--- src/rtl/sr_cmd_debounce.sv ---
// Set/reset command front end: 2-flop synchronizer and debounce FSM per channel,
// then registered one-cycle s/r pulses arbitrated so s and r are never high together.
module sr_cmd_debounce #(
  parameter int DEB_CYCLES = 4,
  parameter int CNT_W      = 3,
  parameter int PRIO       = 0
) (
  input  logic clk,
  input  logic rst,
  input  logic s_raw,
  input  logic r_raw,
  input  logic conflict_clr,
  output logic s,
  output logic r,
  output logic s_lvl,
  output logic r_lvl,
  output logic conflict
);

  typedef enum logic [1:0] {
    STABLE_LO,
    WAIT_HI,
    STABLE_HI,
    WAIT_LO
  } deb_state_t;

  localparam logic [CNT_W-1:0] CNT_LAST = CNT_W'(DEB_CYCLES - 1);
  localparam logic [CNT_W-1:0] CNT_ONE  = CNT_W'(1);

  // Channel 0 is set, channel 1 is reset.
  logic [1:0] w_raw;
  logic [1:0] w_lvl;
  logic [1:0] w_p;

  assign w_raw = {r_raw, s_raw};

  for (genvar ch = 0; ch < 2; ch++) begin : g_ch
    logic             r_s1;
    logic             r_s2;
    deb_state_t       r_state;
    deb_state_t       w_state_nxt;
    logic [CNT_W-1:0] r_cnt;
    logic [CNT_W-1:0] w_cnt_nxt;
    logic             r_level;
    logic             w_level_nxt;
    logic             w_edge;

    always_ff @(posedge clk) begin
      if (rst) begin
        r_s1 <= 1'b0;
        r_s2 <= 1'b0;
      end else begin
        r_s1 <= w_raw[ch];
        r_s2 <= r_s1;
      end
    end

    always_ff @(posedge clk) begin
      if (rst) begin
        r_state <= STABLE_LO;
        r_cnt   <= '0;
        r_level <= 1'b0;
      end else begin
        r_state <= w_state_nxt;
        r_cnt   <= w_cnt_nxt;
        r_level <= w_level_nxt;
      end
    end

    always_comb begin
      w_state_nxt = r_state;
      w_cnt_nxt   = r_cnt;
      w_level_nxt = r_level;
      case (r_state)
        STABLE_LO: begin
          if (r_s2) begin
            w_state_nxt = WAIT_HI;
            w_cnt_nxt   = CNT_ONE;
          end
        end
        WAIT_HI: begin
          if (!r_s2) begin
            w_state_nxt = STABLE_LO;
            w_cnt_nxt   = '0;
          end else if (r_cnt == CNT_LAST) begin
            w_state_nxt = STABLE_HI;
            w_cnt_nxt   = '0;
            w_level_nxt = 1'b1;
          end else begin
            w_cnt_nxt = r_cnt + CNT_ONE;
          end
        end
        STABLE_HI: begin
          if (!r_s2) begin
            w_state_nxt = WAIT_LO;
            w_cnt_nxt   = CNT_ONE;
          end
        end
        WAIT_LO: begin
          if (r_s2) begin
            w_state_nxt = STABLE_HI;
            w_cnt_nxt   = '0;
          end else if (r_cnt == CNT_LAST) begin
            w_state_nxt = STABLE_LO;
            w_cnt_nxt   = '0;
            w_level_nxt = 1'b0;
          end else begin
            w_cnt_nxt = r_cnt + CNT_ONE;
          end
        end
        default: begin
          w_state_nxt = STABLE_LO;
          w_cnt_nxt   = '0;
          w_level_nxt = 1'b0;
        end
      endcase
    end

    // Edge candidate only on the accepting WAIT_HI -> STABLE_HI step.
    always_comb begin
      w_edge = 1'b0;
      if ((r_state == WAIT_HI) && r_s2 && (r_cnt == CNT_LAST)) begin
        w_edge = 1'b1;
      end
    end

    assign w_p[ch]   = w_edge;
    assign w_lvl[ch] = r_level;
  end

  logic r_s_pulse;
  logic r_r_pulse;
  logic r_conflict;
  logic w_both;

  assign w_both = w_p[0] & w_p[1];

  always_ff @(posedge clk) begin
    if (rst) begin
      r_s_pulse  <= 1'b0;
      r_r_pulse  <= 1'b0;
      r_conflict <= 1'b0;
    end else begin
      r_s_pulse <= w_p[0] & ~w_p[1];
      r_r_pulse <= w_both ? (PRIO == 1) : w_p[1];
      // A new conflict outranks a clear in the same cycle.
      if (w_both) begin
        r_conflict <= 1'b1;
      end else if (conflict_clr) begin
        r_conflict <= 1'b0;
      end
    end
  end

  assign s        = r_s_pulse;
  assign r        = r_r_pulse;
  assign s_lvl    = w_lvl[0];
  assign r_lvl    = w_lvl[1];
  assign conflict = r_conflict;

endmodule

--- config.mk ---
export PLATFORM = asap7
export DESIGN_NAME = sr_cmd_debounce
export DESIGN_NICKNAME = d
export VERILOG_FILES = /design/src/rtl/sr_cmd_debounce.sv
export SDC_FILE = /design/constraint.sdc
export NUM_CORES = 1
export LEC_CHECK = 0
export BUFFER_PORTS_ARGS = -buffer_cell BUFx4_ASAP7_75t_R
export CORE_MARGIN = 3
export CORE_UTILIZATION = 50
export CORNER = BC
export DETAILED_ROUTE_END_ITERATION = 12
export PLACE_DENSITY = 0.72
export SETUP_SLACK_MARGIN = 10.0
export SYNTH_ARGS = -nofsm -noshare
export SYNTH_HDL_FRONTEND = slang
export SYNTH_SLANG_ARGS = --single-unit
--- constraint.sdc ---
# times in ps, capacitances in fF
create_clock -name clk -period 191 [get_ports clk]
set_input_delay 47.75 -clock clk [delete_from_list [all_inputs] [get_ports clk]]
set_output_delay 47.75 -clock clk [all_outputs]
set_load 0.5 [all_outputs]
--- asap7_excerpts/config.mk ---
# Some lines of asap7/config.mk
# A value set with ?= is a default, which the design's own settings replace.
export DONT_USE_CELLS          = *x1p*_ASAP7* *xp*_ASAP7*
export DONT_USE_CELLS          += SDF* ICG*
export PLACE_DENSITY ?= 0.60
export MIN_ROUTING_LAYER       ?= M2
export MIN_CLK_ROUTING_LAYER   ?= M4
export MAX_ROUTING_LAYER       ?= M7
--- asap7_excerpts/tech.lef ---
# Some lines of asap7/lef/asap7_tech_1x_201209.lef
LAYER M1
  TYPE ROUTING ;
  DIRECTION VERTICAL ;
  PITCH 0.036 ;
  WIDTH 0.018 ;
END M1
LAYER M2
  TYPE ROUTING ;
  DIRECTION HORIZONTAL ;
  WIDTH 0.018 ;
  PITCH 0.045 0.036 ;
END M2
LAYER M3
  TYPE ROUTING ;
  DIRECTION VERTICAL ;
  PITCH 0.036 ;
  WIDTH 0.018 ;
END M3
LAYER M4
  TYPE ROUTING ;
  DIRECTION HORIZONTAL ;
  PITCH 0.048 ;
  WIDTH 0.024 ;
END M4
LAYER M5
  TYPE ROUTING ;
  DIRECTION VERTICAL ;
  PITCH 0.048 ;
  WIDTH 0.024 ;
END M5
LAYER M6
  TYPE ROUTING ;
  DIRECTION HORIZONTAL ;
  PITCH 0.064 ;
  WIDTH 0.032 ;
END M6
LAYER M7
  TYPE ROUTING ;
  DIRECTION VERTICAL ;
  PITCH 0.064 ;
  WIDTH 0.032 ;
  TYPE ROUTING ;
  DIRECTION VERTICAL ;
END M7
# Some lines of asap7/lef/asap7sc7p5t_28_R_1x_220121a.lef
SITE asap7sc7p5t
  CLASS CORE ;
  SIZE 0.054 BY 0.270 ;
END asap7sc7p5t
--- asap7_excerpts/setRC.tcl ---
# Some lines of asap7/setRC.tcl
# kohm/um and fF/um, for estimates until the routed wires are extracted.
set_layer_rc -layer M2 -resistance 4.62311E-02 -capacitance 1.84542E-01
set_layer_rc -layer M3 -resistance 3.63251E-02 -capacitance 1.53955E-01
set_layer_rc -layer M4 -resistance 2.03083E-02 -capacitance 1.89434E-01
set_layer_rc -layer M5 -resistance 1.93005E-02 -capacitance 1.71593E-01
set_layer_rc -layer M6 -resistance 1.18619E-02 -capacitance 1.76146E-01
set_layer_rc -layer M7 -resistance 1.25311E-02 -capacitance 1.47030E-01
set_wire_rc -signal -resistance 3.23151E-02 -capacitance 1.73323E-01
set_wire_rc -clock -resistance 5.13971E-02 -capacitance 1.44549E-01
--- asap7_excerpts/cells.lib ---
/* An excerpt, not the whole library; the values are those that the flow read. It holds, for a
   selection of cell families, the type with the most total area after synthesis (run 1). It also
   covers part of the worst setup path after synthesis (run 1). Some of that path's arcs have their
   delay table, in full. Further tables are examples, with their first few index points only. All
   files have the units and conditions of the first. Other cells, attributes and tables are omitted.
   */
/* asap7/lib/NLDM/asap7sc7p5t_AO_RVT_FF_nldm_211120.lib.gz */
library (asap7sc7p5t_AO_RVT_FF_nldm_211120) {
  delay_model : table_lookup;
  capacitive_load_unit (1,ff);
  leakage_power_unit : "1pW";
  time_unit : "1ps";
  voltage_unit : "1V";
  input_threshold_pct_fall : 50;
  input_threshold_pct_rise : 50;
  nom_temperature : 0;
  nom_voltage : 0.77;
  output_threshold_pct_fall : 50;
  output_threshold_pct_rise : 50;
  slew_lower_threshold_pct_fall : 10;
  slew_lower_threshold_pct_rise : 10;
  slew_upper_threshold_pct_fall : 90;
  slew_upper_threshold_pct_rise : 90;
  operating_conditions (PVT_0P77V_0C) {
    process : 1;
    temperature : 0;
    voltage : 0.77;
  }
  cell (AOI211x1_ASAP7_75t_R) {
    area : 0.17496;
    leakage_power () {
      value : 49.4074;
    }
    pin (Y) {
      direction : output;
      function : "(!A1 * !B * !C) + (!A2 * !B * !C)";
    }
    pin (A1) {
      direction : input;
      capacitance : 0.91577;
      rise_capacitance : 0.9071;
      fall_capacitance : 0.91577;
    }
    pin (A2) {
      direction : input;
      capacitance : 0.997;
      rise_capacitance : 0.981187;
      fall_capacitance : 0.997;
    }
    pin (B) {
      direction : input;
      capacitance : 0.975073;
      rise_capacitance : 0.958762;
      fall_capacitance : 0.975073;
    }
    pin (C) {
      direction : input;
      capacitance : 1.05968;
      rise_capacitance : 1.05968;
      fall_capacitance : 1.05803;
    }
  }
}
/* asap7/lib/NLDM/asap7sc7p5t_INVBUF_RVT_FF_nldm_220122.lib.gz */
library (asap7sc7p5t_INVBUF_RVT_FF_nldm_211120) {
  cell (INVx1_ASAP7_75t_R) {
    area : 0.04374;
    leakage_power () {
      value : 32.6162;
    }
    pin (Y) {
      direction : output;
      function : "!A";
    }
    pin (A) {
      direction : input;
      capacitance : 0.683716;
      rise_capacitance : 0.683678;
      fall_capacitance : 0.683716;
    }
  }
}
/* asap7/lib/NLDM/asap7sc7p5t_OA_RVT_FF_nldm_211120.lib.gz */
library (asap7sc7p5t_OA_RVT_FF_nldm_211120) {
  cell (OA211x2_ASAP7_75t_R) {
    area : 0.11664;
    leakage_power () {
      value : 109.87;
    }
    pin (Y) {
      direction : output;
      function : "(A1 * B * C) + (A2 * B * C)";
    }
    pin (A1) {
      direction : input;
      capacitance : 0.541166;
      rise_capacitance : 0.536639;
      fall_capacitance : 0.541166;
    }
    pin (A2) {
      direction : input;
      capacitance : 0.570419;
      rise_capacitance : 0.570067;
      fall_capacitance : 0.570419;
    }
    pin (B) {
      direction : input;
      capacitance : 0.437017;
      rise_capacitance : 0.437017;
      fall_capacitance : 0.430291;
    }
    pin (C) {
      direction : input;
      capacitance : 0.447261;
      rise_capacitance : 0.447261;
      fall_capacitance : 0.439142;
    }
  }
}
/* asap7/lib/NLDM/asap7sc7p5t_SIMPLE_RVT_FF_nldm_211120.lib.gz */
library (asap7sc7p5t_SIMPLE_RVT_FF_nldm_250407) {
  lu_table_template (delay_template_7x7) {
    variable_1 : input_net_transition;
    variable_2 : total_output_net_capacitance;
  }
  cell (AND5x1_ASAP7_75t_R) {
    area : 0.11664;
    pin (Y) {
      direction : output;
      function : "(A * B * C * D * E)";
      timing () {
        related_pin : "E";
        timing_sense : positive_unate;
        timing_type : combinational;
        cell_rise (delay_template_7x7) {
          index_1 ("5, 10, 20, 40, 80, 160, 320");
          index_2 ("5.76, 11.52, 23.04, 46.08, 92.16, 184.32, 368.64");
          values ( \
            "43.2578, 59.1709, 89.6439, 150.047, 270.696, 511.982, 994.54", \
            "43.8972, 59.8088, 90.289, 150.695, 271.353, 512.637, 995.199", \
            "44.9093, 60.8201, 91.3055, 151.713, 272.375, 513.65, 996.222", \
            "46.409, 62.3741, 92.8587, 153.265, 273.958, 515.273, 997.767", \
            "48.3382, 64.4848, 95.0437, 155.468, 276.129, 517.412, 999.794", \
            "50.8556, 67.048, 97.7565, 158.387, 279.02, 520.261, 1002.79", \
            "53.7411, 70.4502, 101.435, 162.136, 283.054, 524.286, 1006.66" \
          );
        }
      }
    }
    pin (A) {
      direction : input;
      capacitance : 0.565781;
      rise_capacitance : 0.563914;
      fall_capacitance : 0.565781;
    }
    pin (B) {
      direction : input;
      capacitance : 0.521039;
      rise_capacitance : 0.521039;
      fall_capacitance : 0.510908;
    }
    pin (C) {
      direction : input;
      capacitance : 0.519626;
      rise_capacitance : 0.519626;
      fall_capacitance : 0.508592;
    }
    pin (D) {
      direction : input;
      capacitance : 0.519304;
      rise_capacitance : 0.519304;
      fall_capacitance : 0.507665;
    }
    pin (E) {
      direction : input;
      capacitance : 0.560405;
      rise_capacitance : 0.560405;
      fall_capacitance : 0.547897;
    }
  }
  cell (OR3x2_ASAP7_75t_R) {
    area : 0.10206;
    pin (Y) {
      direction : output;
      function : "(A) + (B) + (C)";
      timing () {
        related_pin : "A";
        timing_sense : positive_unate;
        timing_type : combinational;
        cell_rise (delay_template_7x7) {
          index_1 ("5, 10, 20, 40, 80, 160, 320");
          index_2 ("1.44, 2.88, 5.76, 11.52, 23.04, 46.08, 92.16");
          values ( \
            "11.5711, 13.8041, 17.8328, 25.5448, 40.7966, 71.2202, 131.998", \
            "13.1069, 15.3376, 19.3755, 27.0958, 42.3512, 72.772, 133.566", \
            "15.565, 17.8274, 21.8826, 29.6151, 44.8788, 75.2988, 136.074", \
            "18.7271, 21.0299, 25.1213, 32.9186, 48.2068, 78.6313, 139.419", \
            "22.5837, 24.9762, 29.1036, 36.8674, 52.1864, 82.6465, 143.432", \
            "26.7691, 29.453, 33.7136, 41.4997, 56.7175, 87.1643, 148.024", \
            "30.0019, 33.0991, 37.8644, 45.7909, 61.0472, 91.5001, 152.307" \
          );
        }
      }
    }
    pin (A) {
      direction : input;
      capacitance : 0.654571;
      rise_capacitance : 0.654571;
      fall_capacitance : 0.653536;
    }
    pin (B) {
      direction : input;
      capacitance : 0.613134;
      rise_capacitance : 0.601292;
      fall_capacitance : 0.613134;
    }
    pin (C) {
      direction : input;
      capacitance : 0.643408;
      rise_capacitance : 0.630368;
      fall_capacitance : 0.643408;
    }
  }
  cell (XOR2x2_ASAP7_75t_R) {
    area : 0.16038;
    pin (Y) {
      direction : output;
      function : "(A * !B) + (!A * B)";
      timing () {
        related_pin : "A";
        timing_sense : non_unate;
        timing_type : combinational;
        cell_rise (delay_template_7x7) {
          index_1 ("5, 10, 20, 40, 80, 160, 320");
          index_2 ("1.44, 2.88, 5.76, 11.52, 23.04, 46.08, 92.16");
          values ( \
            "23.4709, 26.0977, 30.5693, 38.6187, 54.0005, 84.4399, 145.205", \
            "24.9618, 27.5928, 32.0635, 40.1134, 55.4939, 85.9426, 146.701", \
            "27.5547, 30.1879, 34.6614, 42.7134, 58.1006, 88.5449, 149.304", \
            "31.3886, 34.001, 38.463, 46.5056, 61.9142, 92.3565, 153.093", \
            "37.0121, 39.6316, 44.0942, 52.1406, 67.5065, 97.9539, 158.701", \
            "45.4209, 48.0438, 52.5235, 60.5976, 75.9754, 106.402, 167.142", \
            "58.165, 60.816, 65.3113, 73.4073, 88.825, 119.302, 180.009" \
          );
        }
      }
    }
    pin (A) {
      direction : input;
      capacitance : 0.995826;
      rise_capacitance : 0.918719;
      fall_capacitance : 0.995826;
    }
    pin (B) {
      direction : input;
      capacitance : 1.08174;
      rise_capacitance : 1.08174;
      fall_capacitance : 1.0752;
    }
  }
}
/* asap7/lib/NLDM/asap7sc7p5t_SEQ_RVT_FF_nldm_220123.lib */
library (asap7sc7p5t_SEQ_RVT_FF_nldm_220123) {
  power_lut_template (passive_power_template_7x1) {
    variable_1 : input_transition_time;
  }
  cell (DFFHQNx1_ASAP7_75t_R) {
    area : 0.2916;
    leakage_power () {
      value : 150.698;
    }
    pin (QN) {
      direction : output;
      function : "IQN";
    }
    pin (CLK) {
      direction : input;
      capacitance : 0.52201;
      rise_capacitance : 0.517449;
      fall_capacitance : 0.52201;
      internal_power () {
        when : "(!D * !QN)";
        fall_power (passive_power_template_7x1) {
          index_1 ("5, 10");
          values ( \
            "0.729938, 0.724046" \
          );
        }
      }
    }
    pin (D) {
      direction : input;
      capacitance : 0.62135;
      rise_capacitance : 0.62135;
      fall_capacitance : 0.619256;
    }
    ff (IQN,IQNN) {
      clocked_on : "CLK";
      next_state : "!D";
    }
  }
}
==> Use of the excerpt's cells after synthesis (run 1) <==
{ "synth_cells_by_type": {"columns": ["cell_type", "count", "total_area_um2"], "rows": [
  ["DFFHQNx1", 19, 5.540],
  ["AOI211x1", 4, 0.700],
  ["OA211x2", 6, 0.700],
  ["INVx1", 14, 0.612],
  ["AND5x1", 4, 0.467],
  ["XOR2x2", 2, 0.321],
  ["OR3x2", 2, 0.204],
  ["other types (15)", 33, 3.543],
  ["total", 84, 12.087]
]} }

==> Worst setup path after synthesis (run 1), arc by arc <==
Ideal clock, no wire load.
{ "synth_path_start": {"path_kind": "register -> register", "launch_clock_arrival_ps": 0.0} }
{ "synth_path_arcs": {"columns": ["cell_type", "arc", "edges", "input_slew_ps", "fanout", "load_fF", "arc_delay_ps", "t_out_ps"], "rows": [
  ["DFFHQNx1", "CLK->QN", "rise->rise", 0.0, 5, 5.06, 47.9, 47.9],
  ["XOR2x2", "A->Y", "rise->rise", 38.1, 4, 2.28, 32.6, 80.4],
  ["AND5x1", "E->Y", "rise->rise", 11.9, 1, 0.65, 30.0, 110.4],
  ["OR3x2", "A->Y", "rise->rise", 12.3, 1, 0.62, 12.4, 122.8]
]} }
{ "synth_capture": {"arrival_ps": 122.8, "required_time_ps": 176.1, "slack_ps": 53.3} }

==> results.yml, run 1 <==
worst_setup_path:
  cp_cell_sequence: "INVx1 -> BUFx4"
  r2r-start: "g_ch[0].r_cnt[0]"
  critPathKind: "reg2out"
  cp-end-kind: "output port"
  crit_path_start_kind: "flop"
  path_max_fanout: 2
  critical_path_buf_inv_count: 2
  critPathArrivalTime_ps: 102
  reg2reg_depth: 3
  crit_slowest_cell: "DFFHQNx1"
  cp_top_family: "flip-flops"
  r2r_slack_ps: 49
  crit_required_ps: 143
  worstReg2RegEnd: "s"
  critPathMaxStageDelay_ps: 44
min_path:
  min_path_cells: 2
  min_to: "g_ch[0].r_s1"
  min_from: "s_raw"
  holdCritPathClass: "in2reg"
pwr:
  seqPwrFrac_pct: 63.7
  ir_drop_v: 0.007936
  combPwrFrac_pct: 5.9
  switchingPower_w: 0.00005731
  finalPower_w: 0.0002439
  netSwitchingFraction_pct: 23.50
  powerDensity_nw_per_um2: 17350
  p_int_w: 0.0001866
  p_leak_nw: 8.115
  p_clk_share_pct: 30.4
route:
  wirelength_um: 200
  dr_total_vias: 775
  wl_per_cell_um: 1.550
  dr.first_iter.drc_count: 18
  ant_nets: 0
  drc: 0
  viasPerCell: 6.008
  first_pass_iters: 2
logic_synthesis:
  ys_ff_latch: 19
  synth_fp_nets: 89
  synth_cell_types: 22
  synth.avg_cell_area_um2: 0.1439
  synthAdderAreaFrac_pct: 0
  synth_area_um2: 12.09
  synth-compound-area-share_pct: 15.92
  seq_area_frac_synth_pct: 45.84
  synthSimpleGateAreaFrac_pct: 25.21
  yosys-top-cells-area: "DFFHQNx1, AOI211x1, OA211x2"
  synth_largest_area_cell: "DFFHQNx1"
  synth_top_area_share_pct: 45.84
  yosysWarnings: 1
  synthCells: 84
  synth_comb_area_leader: "simple AND/OR/NAND/NOR gates"
  synth_xor_area_share_pct: 5.549
cts:
  cts_hold_buf: 0
  ctsResizeCount: 0
  cts_tree: "done"
  clock_sinks: 19
  cts_root_buf: "BUFx2"
  cts_buffers: 3
  cts_buffer_depth: 2
  h-tree-depth: 1
  clkTransAtPathRegs_ps: 25
  postCtsSetupBuffers: 0
  insertion_delay_ps: 34
global_routing:
  grt_pass1_vias: 691
  grt_pass1_wl_um: 338
  grt_usage_pct: 2.112
  grt-ovfl-total: 0
  grt_max_degree: 18
timing:
  finalClockSkew_ps: 2.966
  finalSetupTns_ps: 0
  report.final.hold_viol_count: 0
  worst_pin_slew_ps: 42.92
  rsz0062_at_grt: "false"
  setup_violations: 0
  slew_viol_final: 0
  fmax_ghz: 6.672
  finalCritPeriodShare_pct: 78.47
  slew_headroom_pct: 86.59
  fin_hold_ws_ps: 28.54
  fin_crit_ps: 149.9
floorplanning:
  die_y_um: 10.92
  die_area_um2: 119.2
  rows: 17
  core_area_um2: 22.31
  start_util_pct: 54.18
  num_io_pins: 10
  die_x_um: 10.92
layout:
  nFillCells: 123
  fin_nets: 101
  drive_above_1_share_pct: 33.68
  final_cell_mix: "DFFHQNx1, INVx1, BUFx4"
  register_area_um2: 5.540
  antenna_cells: 0
  stdcell_count: 129
  final_util_pct: 63.01
  multi_input_area_um2: 5.642
  final_common_cell: "DFFHQNx1"
  area_growth_pct: 16.28
placed_design:
  post-dp-hpwl_um: 152.9
  io_buffers: 9
  dp_cells: 125
  gp_congestion: 0.5002
status:
  status: "complete, no violations"
flow_run:
  drv_cap: 0
## metrics by stage
step / area, um2 / setup slack, ps
final: 14.06 / 41.11
after global routing: 14.06 / 37.05
after CTS: 14.06 / 40.45
after detailed placement: 13.76 / 32.25
after global placement: 13.76 / 33.53
after floorplan: 12.09 / 53.29
## cells by family after synthesis
kind of cell	Yosys count
buffers and inverters	17
flip-flops	19
XOR/XNOR	4
AO/OA/AOI/OAI	13
AND/OR/NAND/NOR	31
## power by group through the flow
stage | logic (W) | registers, W | clock network, W
floorplan | 0.0000121 | 0.000161 | 0
global placement | 0.0000143 | 0.000161 | 0
detailed placement | 0.0000144 | 0.000161 | 0
CTS | 0.0000144 | 0.000155 | 0.0000743
global route | 0.0000151 | 0.000156 | 0.0000789
finish | 0.0000144 | 0.000155 | 0.0000741
## worst max path at each step
stage / slack, ps / cells after the start / startpoint / to
after floorplan: 53 / 3 / g_ch[0].r_state[1] / g_ch[0].r_cnt[1]
after global placement: 34 / 4 / rst / g_ch[1].r_cnt[1]
after detailed placement: 32 / 4 / rst / g_ch[0].r_cnt[1]
after CTS: 40 / 2 / s_lvl / s_lvl
after global routing: 37 / 2 / s_lvl / s_lvl
final: 41 / 2 / s_lvl / s_lvl
## metal layers
layer / GRT usage (%) / vias to the layer above / wire length, um
M7: 0 / - / 0
M6: 0 / 0 / 0
M5: 0.3000 / 0 / 1
M4: 1.256 / 2 / 22
M3: 3.286 / 54 / 85
M2: 5.494 / 402 / 90
M1: - / 317 / -
## sequential cells by signal, indices dropped and copies added (netlist names), 2 cells and up
| register | flops |
|---|---|
| g_ch.r_s2 | 2 |
| g_ch.r_state | 4 |
| g_ch.r_cnt | 6 |
| g_ch.r_s1 | 2 |
## Yosys cell counts, drive strengths merged
library cell and instances:
AND5 4, NAND2 2, OR5 2, DFFHQN 19, AND4 6, AO31 1
NOR2 6, XOR2 2, AND3 2, AO22 2, AND2 4, AOI211 4
BUF 2, OR4 2, INV 15, XNOR2 2, OA211 6, OR3 3
## final cells by class
type	instances	area share, %
Clock buffer	4	2.075
Inverter	15	4.772
Multi-Input combinational cell	48	40.15
Sequential cell	19	39.42
Tap cell	34	7.054
Timing Repair Buffer	9	6.535
Note: power is estimated with default switching activity, not from simulation.
==> run 2: changes to the inputs <==
- ABC_AREA: unset -> 1
- clock period: 191 -> 140 ps (I/O delays scaled with it)
==> run 2 against run 1 <==
Compared with the run above: worst hold slack got worse by 15 ps; sequential cell count unchanged; core utilization increased by 8.6 points; setup slack got worse by 34 ps; area after synthesis increased by 10%; via count increased by 6.5%; critical path depth unchanged; final area increased by 27%; routed wire length increased by 3.0%; global-route usage decreased by 0.087 points; critical path type unchanged; critical endpoint is now conflict; largest cell class unchanged; largest power group unchanged.
==> results.yml, run 2 <==
status:
  status: "complete, no violations"
timing:
  slew_headroom_pct: 86.21
  finalClockSkew_ps: 3.515
  fmax_ghz: 7.535
  fin_hold_ws_ps: 13.98
  setup_violations: 0
  rsz0062_at_grt: "true"
  worst_pin_slew_ps: 44.11
  report.final.hold_viol_count: 0
  fin_crit_ps: 132.7
  slew_viol_final: 0
  finalCritPeriodShare_pct: 94.80
  finalSetupTns_ps: 0
layout:
  regMostFlops: "g_ch.r_cnt"
  antenna_cells: 0
  register_area_um2: 5.555
  multi_input_area_um2: 6.634
  drive_above_1_share_pct: 47.69
  largest_register_ffs: 6
  nFillCells: 120
  fin_nets: 136
  area_growth_pct: 34.06
  final_common_cell: "DFFHQNx1"
  final_util_pct: 71.58
  reg_top3: "g_ch.r_cnt x6, g_ch.r_state x4"
  final_cell_mix: "DFFHQNx1, BUFx3, INVx1"
cts:
  clkTransAtPathRegs_ps: 27
  clock_sinks: 19
  cts_buffers: 3
  cts_root_buf: "BUFx2"
  h-tree-depth: 1
  cts_buffer_depth: 2
  insertion_delay_ps: 36
  cts_tree: "done"
  cts_hold_buf: 0
floorplanning:
  num_io_pins: 10
  die_y_um: 11.16
  core_area_um2: 24.93
  start_util_pct: 53.39
  rows: 18
  die_x_um: 11.16
  die_area_um2: 124.5
route:
  viasPerCell: 4.970
  dr.first_iter.drc_count: 0
  dr_total_vias: 825
  wirelength_um: 206
  drc: 0
  wl_per_cell_um: 1.241
  ant_nets: 0
  first_pass_iters: 1
placed_design:
  gp_congestion: 0.4658
  post-dp-hpwl_um: 149.9
  io_buffers: 9
logic_synthesis:
  synth_area_um2: 13.31
  yosysWarnings: 1
  synth.avg_cell_area_um2: 0.1345
  synth_largest_area_cell: "DFFHQNx1"
  ys_ff_latch: 19
  synthAdderAreaFrac_pct: 0
  synth_cell_types: 19
  synth_xor_area_share_pct: 4.819
  synthTopCellsByCount: "DFFHQNx1, INVx1, NAND2x1, AOI21x1, NOR2x1"
  yosysMostFrequentCell: "DFFHQNx1"
  synth_comb_area_leader: "simple AND/OR/NAND/NOR gates"
  seq_area_frac_synth_pct: 41.62
  synth-compound-area-share_pct: 13.80
  synthFlopType: "DFFHQNx1"
  synth_fp_nets: 104
  synth-async-reset-ratio_pct: 0
  synth_top_area_share_pct: 41.62
  synthSimpleGateAreaFrac_pct: 30.23
  synthCells: 99
  yosys-top-cells-area: "DFFHQNx1, AOI21x1, NAND2x1"
global_routing:
  grt-ovfl-total: 0
  grt_pass1_wl_um: 318
  grt_max_degree: 13
  grt_usage_pct: 2.025
  grt_pass1_vias: 767
min_path:
  holdCritPathClass: "in2reg"
  min_from: "s_raw"
  min_path_cells: 2
flow_run:
  drv_cap: 0
pwr:
  p_leak_nw: 12.47
  ir_drop_v: 0.01754
  powerDensity_nw_per_um2: 24420
worst_setup_path:
  cp-end-kind: "output port"
  critPathKind: "reg2out"
  crit_required_ps: 105
  path_max_fanout: 2
  crit_start: "conflict"
  critPathArrivalTime_ps: 98
  crit_path_start_kind: "flop"
  r2r-start: "g_ch[1].r_state[1]"
  reg2reg_depth: 5
run 2: cell types whose count changed in the layout (fill, tap and decap cells not counted), moves of 5 or more:
| cell | change |
|---|---|
| AOI21x1 | +9 |
| AND4x1 | -5 |
| BUFx3 | +16 |
| BUFx4 | -5 |
| OA211x2 | -5 |
| BUFx4f | +5 |
| NAND2x2 | +6 |
| NAND2x1 | +8 |
run 2: timing repair:
item | in CTS | in global routing
pin swaps | 0 | 7
setup buffers | 4 | 10
setup endpoints to repair | 8 | 11
hold endpoints to repair | 0 | 0
resized for setup | 5 | 2
run 2: cells by family (layout without fill, tap and decap cells):
| kind of cell | Yosys count | count (layout) |
|---|---|---|
| compound gates | 16 | 16 |
| xor+xnor | 4 | 4 |
| buf+inv | 23 | 54 |
| flops | 19 | 19 |
| simple gates | 37 | 37 |
run 2: metal layers:
layer	up-vias	GRT usage [%]	share of wire (%)	wire length, um
M4	8	1.583	8.7	18
M1	359	-	-	-
M2	436	3.580	36	74
M6	0	0	0	0
M7	-	0	0	0
M5	0	0.9121	4.4	9
M3	22	3.874	50	104
run 2: cell type report:
class	count	share of cell area, %
Clock buffer	4	3.676
Inverter	22	6.291
Multi-Input combinational cell	57	37.17
Sequential cell	19	31.13
Tap cell	36	5.882
Timing Repair Buffer	28	15.85
run 2: metrics by stage:
stage / cells / setup slack, ps / power [W] / cell area [um2]
after global routing: 166 / 3.306 / 0.0004444 / 17.85
final: 166 / 7.284 / 0.0004357 / 17.85
after CTS: 156 / 6.120 / 0.0004362 / 16.65
after floorplan: 99 / 9.768 / 0.0002395 / 13.31
after detailed placement: 148 / 7.993 / 0.0002468 / 15.57
after global placement: 148 / 9.172 / 0.0002467 / 15.57
run 2: path summary, 6_finish.rpt:
path	end	slack [ps]
worst max-delay path	conflict	7
worst min-delay path	g_ch[0].r_s1	14
worst max register to register	g_ch[1].r_cnt[2]	12
worst min register to register	g_ch[1].r_s2	34
run 2: critical path, cell delays in order, from the launching register on:
cell and delay, ps:
DFFHQNx1 42, INVx1 8, BUFx4f 13
run 2: report_power, final:
part | internal (W) | total, W | switching (W)
combinational | 0.0000155 | 0.0000313 | 0.0000158
clock | 0.000124 | 0.000195 | 0.0000707
sequential | 0.000207 | 0.000210 | 0.00000301
total | 0.000346 | 0.000436 | 0.0000895
==> run 3: changes to the inputs <==
- ABC_AREA: 1 -> 0
- HOLD_SLACK_MARGIN: unset -> 8.0
==> run 3 against run 2 <==
Compared with the run above: critical path type unchanged; final cell count down 14%; clock skew down 1.4 ps; via count shrank 3.3%; combinational power shrank 17%; global-route usage rose by 0.070 points.
==> results.yml, run 3 (synthesis gave the netlist of run 1 again) <==
timing:
  slew_headroom_pct: 89.21
  setup_violations: 0
  fmax_ghz: 7.583
  slew_viol_final: 0
  report.final.hold_viol_count: 0
  finalSetupTns_ps: 0
  worst_pin_slew_ps: 34.51
  finalCritPeriodShare_pct: 94.20
  rsz0062_at_grt: "true"
  finalClockSkew_ps: 2.149
  fin_crit_ps: 131.9
floorplanning:
  start_util_pct: 54.18
  num_io_pins: 10
  die_area_um2: 119.2
  die_x_um: 10.92
  die_y_um: 10.92
  core_area_um2: 22.31
  rows: 17
worst_setup_path:
  cp_cell_sequence: "INVx1 -> BUFx4f"
  crit_path_start_kind: "flop"
  crit_required_ps: 105
  crit_slowest_cell: "DFFHQNx1"
  critPathArrivalTime_ps: 97
  critPathKind: "reg2out"
  critPathMaxStageDelay_ps: 42
  path_max_fanout: 2
  cp-end-kind: "output port"
layout:
  drive_above_1_share_pct: 48.15
  antenna_cells: 0
  largest_register_ffs: 6
  nFillCells: 105
  fin_nets: 114
  final_util_pct: 70.33
  multi_input_area_um2: 5.992
  reg_top3: "g_ch.r_cnt x6, g_ch.r_state x4"
  area_growth_pct: 29.79
  register_area_um2: 5.613
  final_cell_mix: "INVx1, DFFHQNx1, BUFx3"
  regMostFlops: "g_ch.r_cnt"
cts:
  clock_sinks: 19
  clkTransAtPathRegs_ps: 23
  cts_buffers: 3
  h-tree-depth: 1
  insertion_delay_ps: 33
  cts_hold_buf: 0
  cts_root_buf: "BUFx2"
  cts_tree: "done"
  cts_buffer_depth: 2
placed_design:
  post-dp-hpwl_um: 154.6
  gp_congestion: 0.4656
  io_buffers: 9
route:
  ant_nets: 0
  wl_per_cell_um: 1.380
  dr_total_vias: 798
  drc: 0
  wirelength_um: 196
  viasPerCell: 5.620
  first_pass_iters: 2
  dr.first_iter.drc_count: 10
flow_run:
  drv_cap: 0
pwr:
  p_leak_nw: 10.24
  powerDensity_nw_per_um2: 21420
  ir_drop_v: 0.007896
global_routing:
  grt_pass1_vias: 745
  grt_usage_pct: 2.095
  grt_pass1_wl_um: 329
  grt_max_degree: 15
  grt-ovfl-total: 0
min_path:
  holdCritPathClass: "in2reg"
status:
  status: "complete, no violations"
==> run 3: changes by cell type in the layout (fill, tap and decap cells not counted), sizes merged, moves of 3 or more <==
cell / change
NAND3: -4
AOI21: -9
BUF: -6
OR3: +3
AND5: +4
OA211: +5
NOR2: -4
AND4: +6
OAI21: -4
NAND2: -14
AOI211: +4
INV: -7
==> run 3: worst paths after layout <==
kind	startpoint	to	slack [ps]	cells after the start
worst max register to register	g_ch[1].r_s2	g_ch[1].r_cnt[1]	11	3
worst min register to register	g_ch[0].r_s1	g_ch[0].r_s2	34	1
worst max-delay path	conflict	conflict	8	2
worst min-delay path	r_raw	g_ch[1].r_s1	16	2
==> run 3: area by class of cell <==
| type | instances | share of cell area, % |
|---|---|---|
| clock buffers | 4 | 1.859 |
| well taps | 34 | 6.320 |
| flip-flops and latches | 19 | 35.78 |
| inverters | 15 | 4.275 |
| repair buffers | 22 | 13.57 |
| multi-input cells | 48 | 38.20 |
==> run 3: per-stage QoR <==
stage | power (W) | cells | area [um2] | worst slack [ps] | hold WS (ps)
finish | 0.0003360 | 142 | 15.69 | 8.124 | 16.33
CTS | 0.0003357 | 141 | 15.21 | 7.380 | 15.89
floorplan | 0.0002359 | 84 | 12.12 | 5.527 | 32.61
global placement | 0.0002433 | 135 | 14.67 | 8.011 | 33.52
detailed placement | 0.0002436 | 135 | 14.67 | 5.578 | 33.54
global route | 0.0003431 | 142 | 15.69 | 4.052 | 15.07
==> run 3: worst max-delay path, delay by kind of cell, from the launching register on <==
| family | cells | cell delay [ps] |
|---|---|---|
| buffers and inverters | 2 | 21 |
| DFF | 1 | 42 |
==> run 3: routing by layer <==
| layer | GRT usage, % | routed length [um] |
|---|---|---|
| M2 | 4.867 | 92 |
| M3 | 3.336 | 77 |
| M4 | 1.421 | 22 |
| M5 | 0.7000 | 4 |
| M6 | 0 | 0 |
| M7 | 0 | 0 |
==> run 3: power breakdown <==
group | switching, W | leakage, nW | internal [W]
combinational | 0.0000128 | 6.73 | 0.0000132
sequential | 0.00000347 | 3.33 | 0.000207
clock | 0.0000612 | 0.174 | 0.0000382
==> run 3: what timing repair did <==
item                       CTS  global route
pin swaps                    1             8
setup endpoints to repair    7            10
resized for setup            5             5
setup buffers                2             1
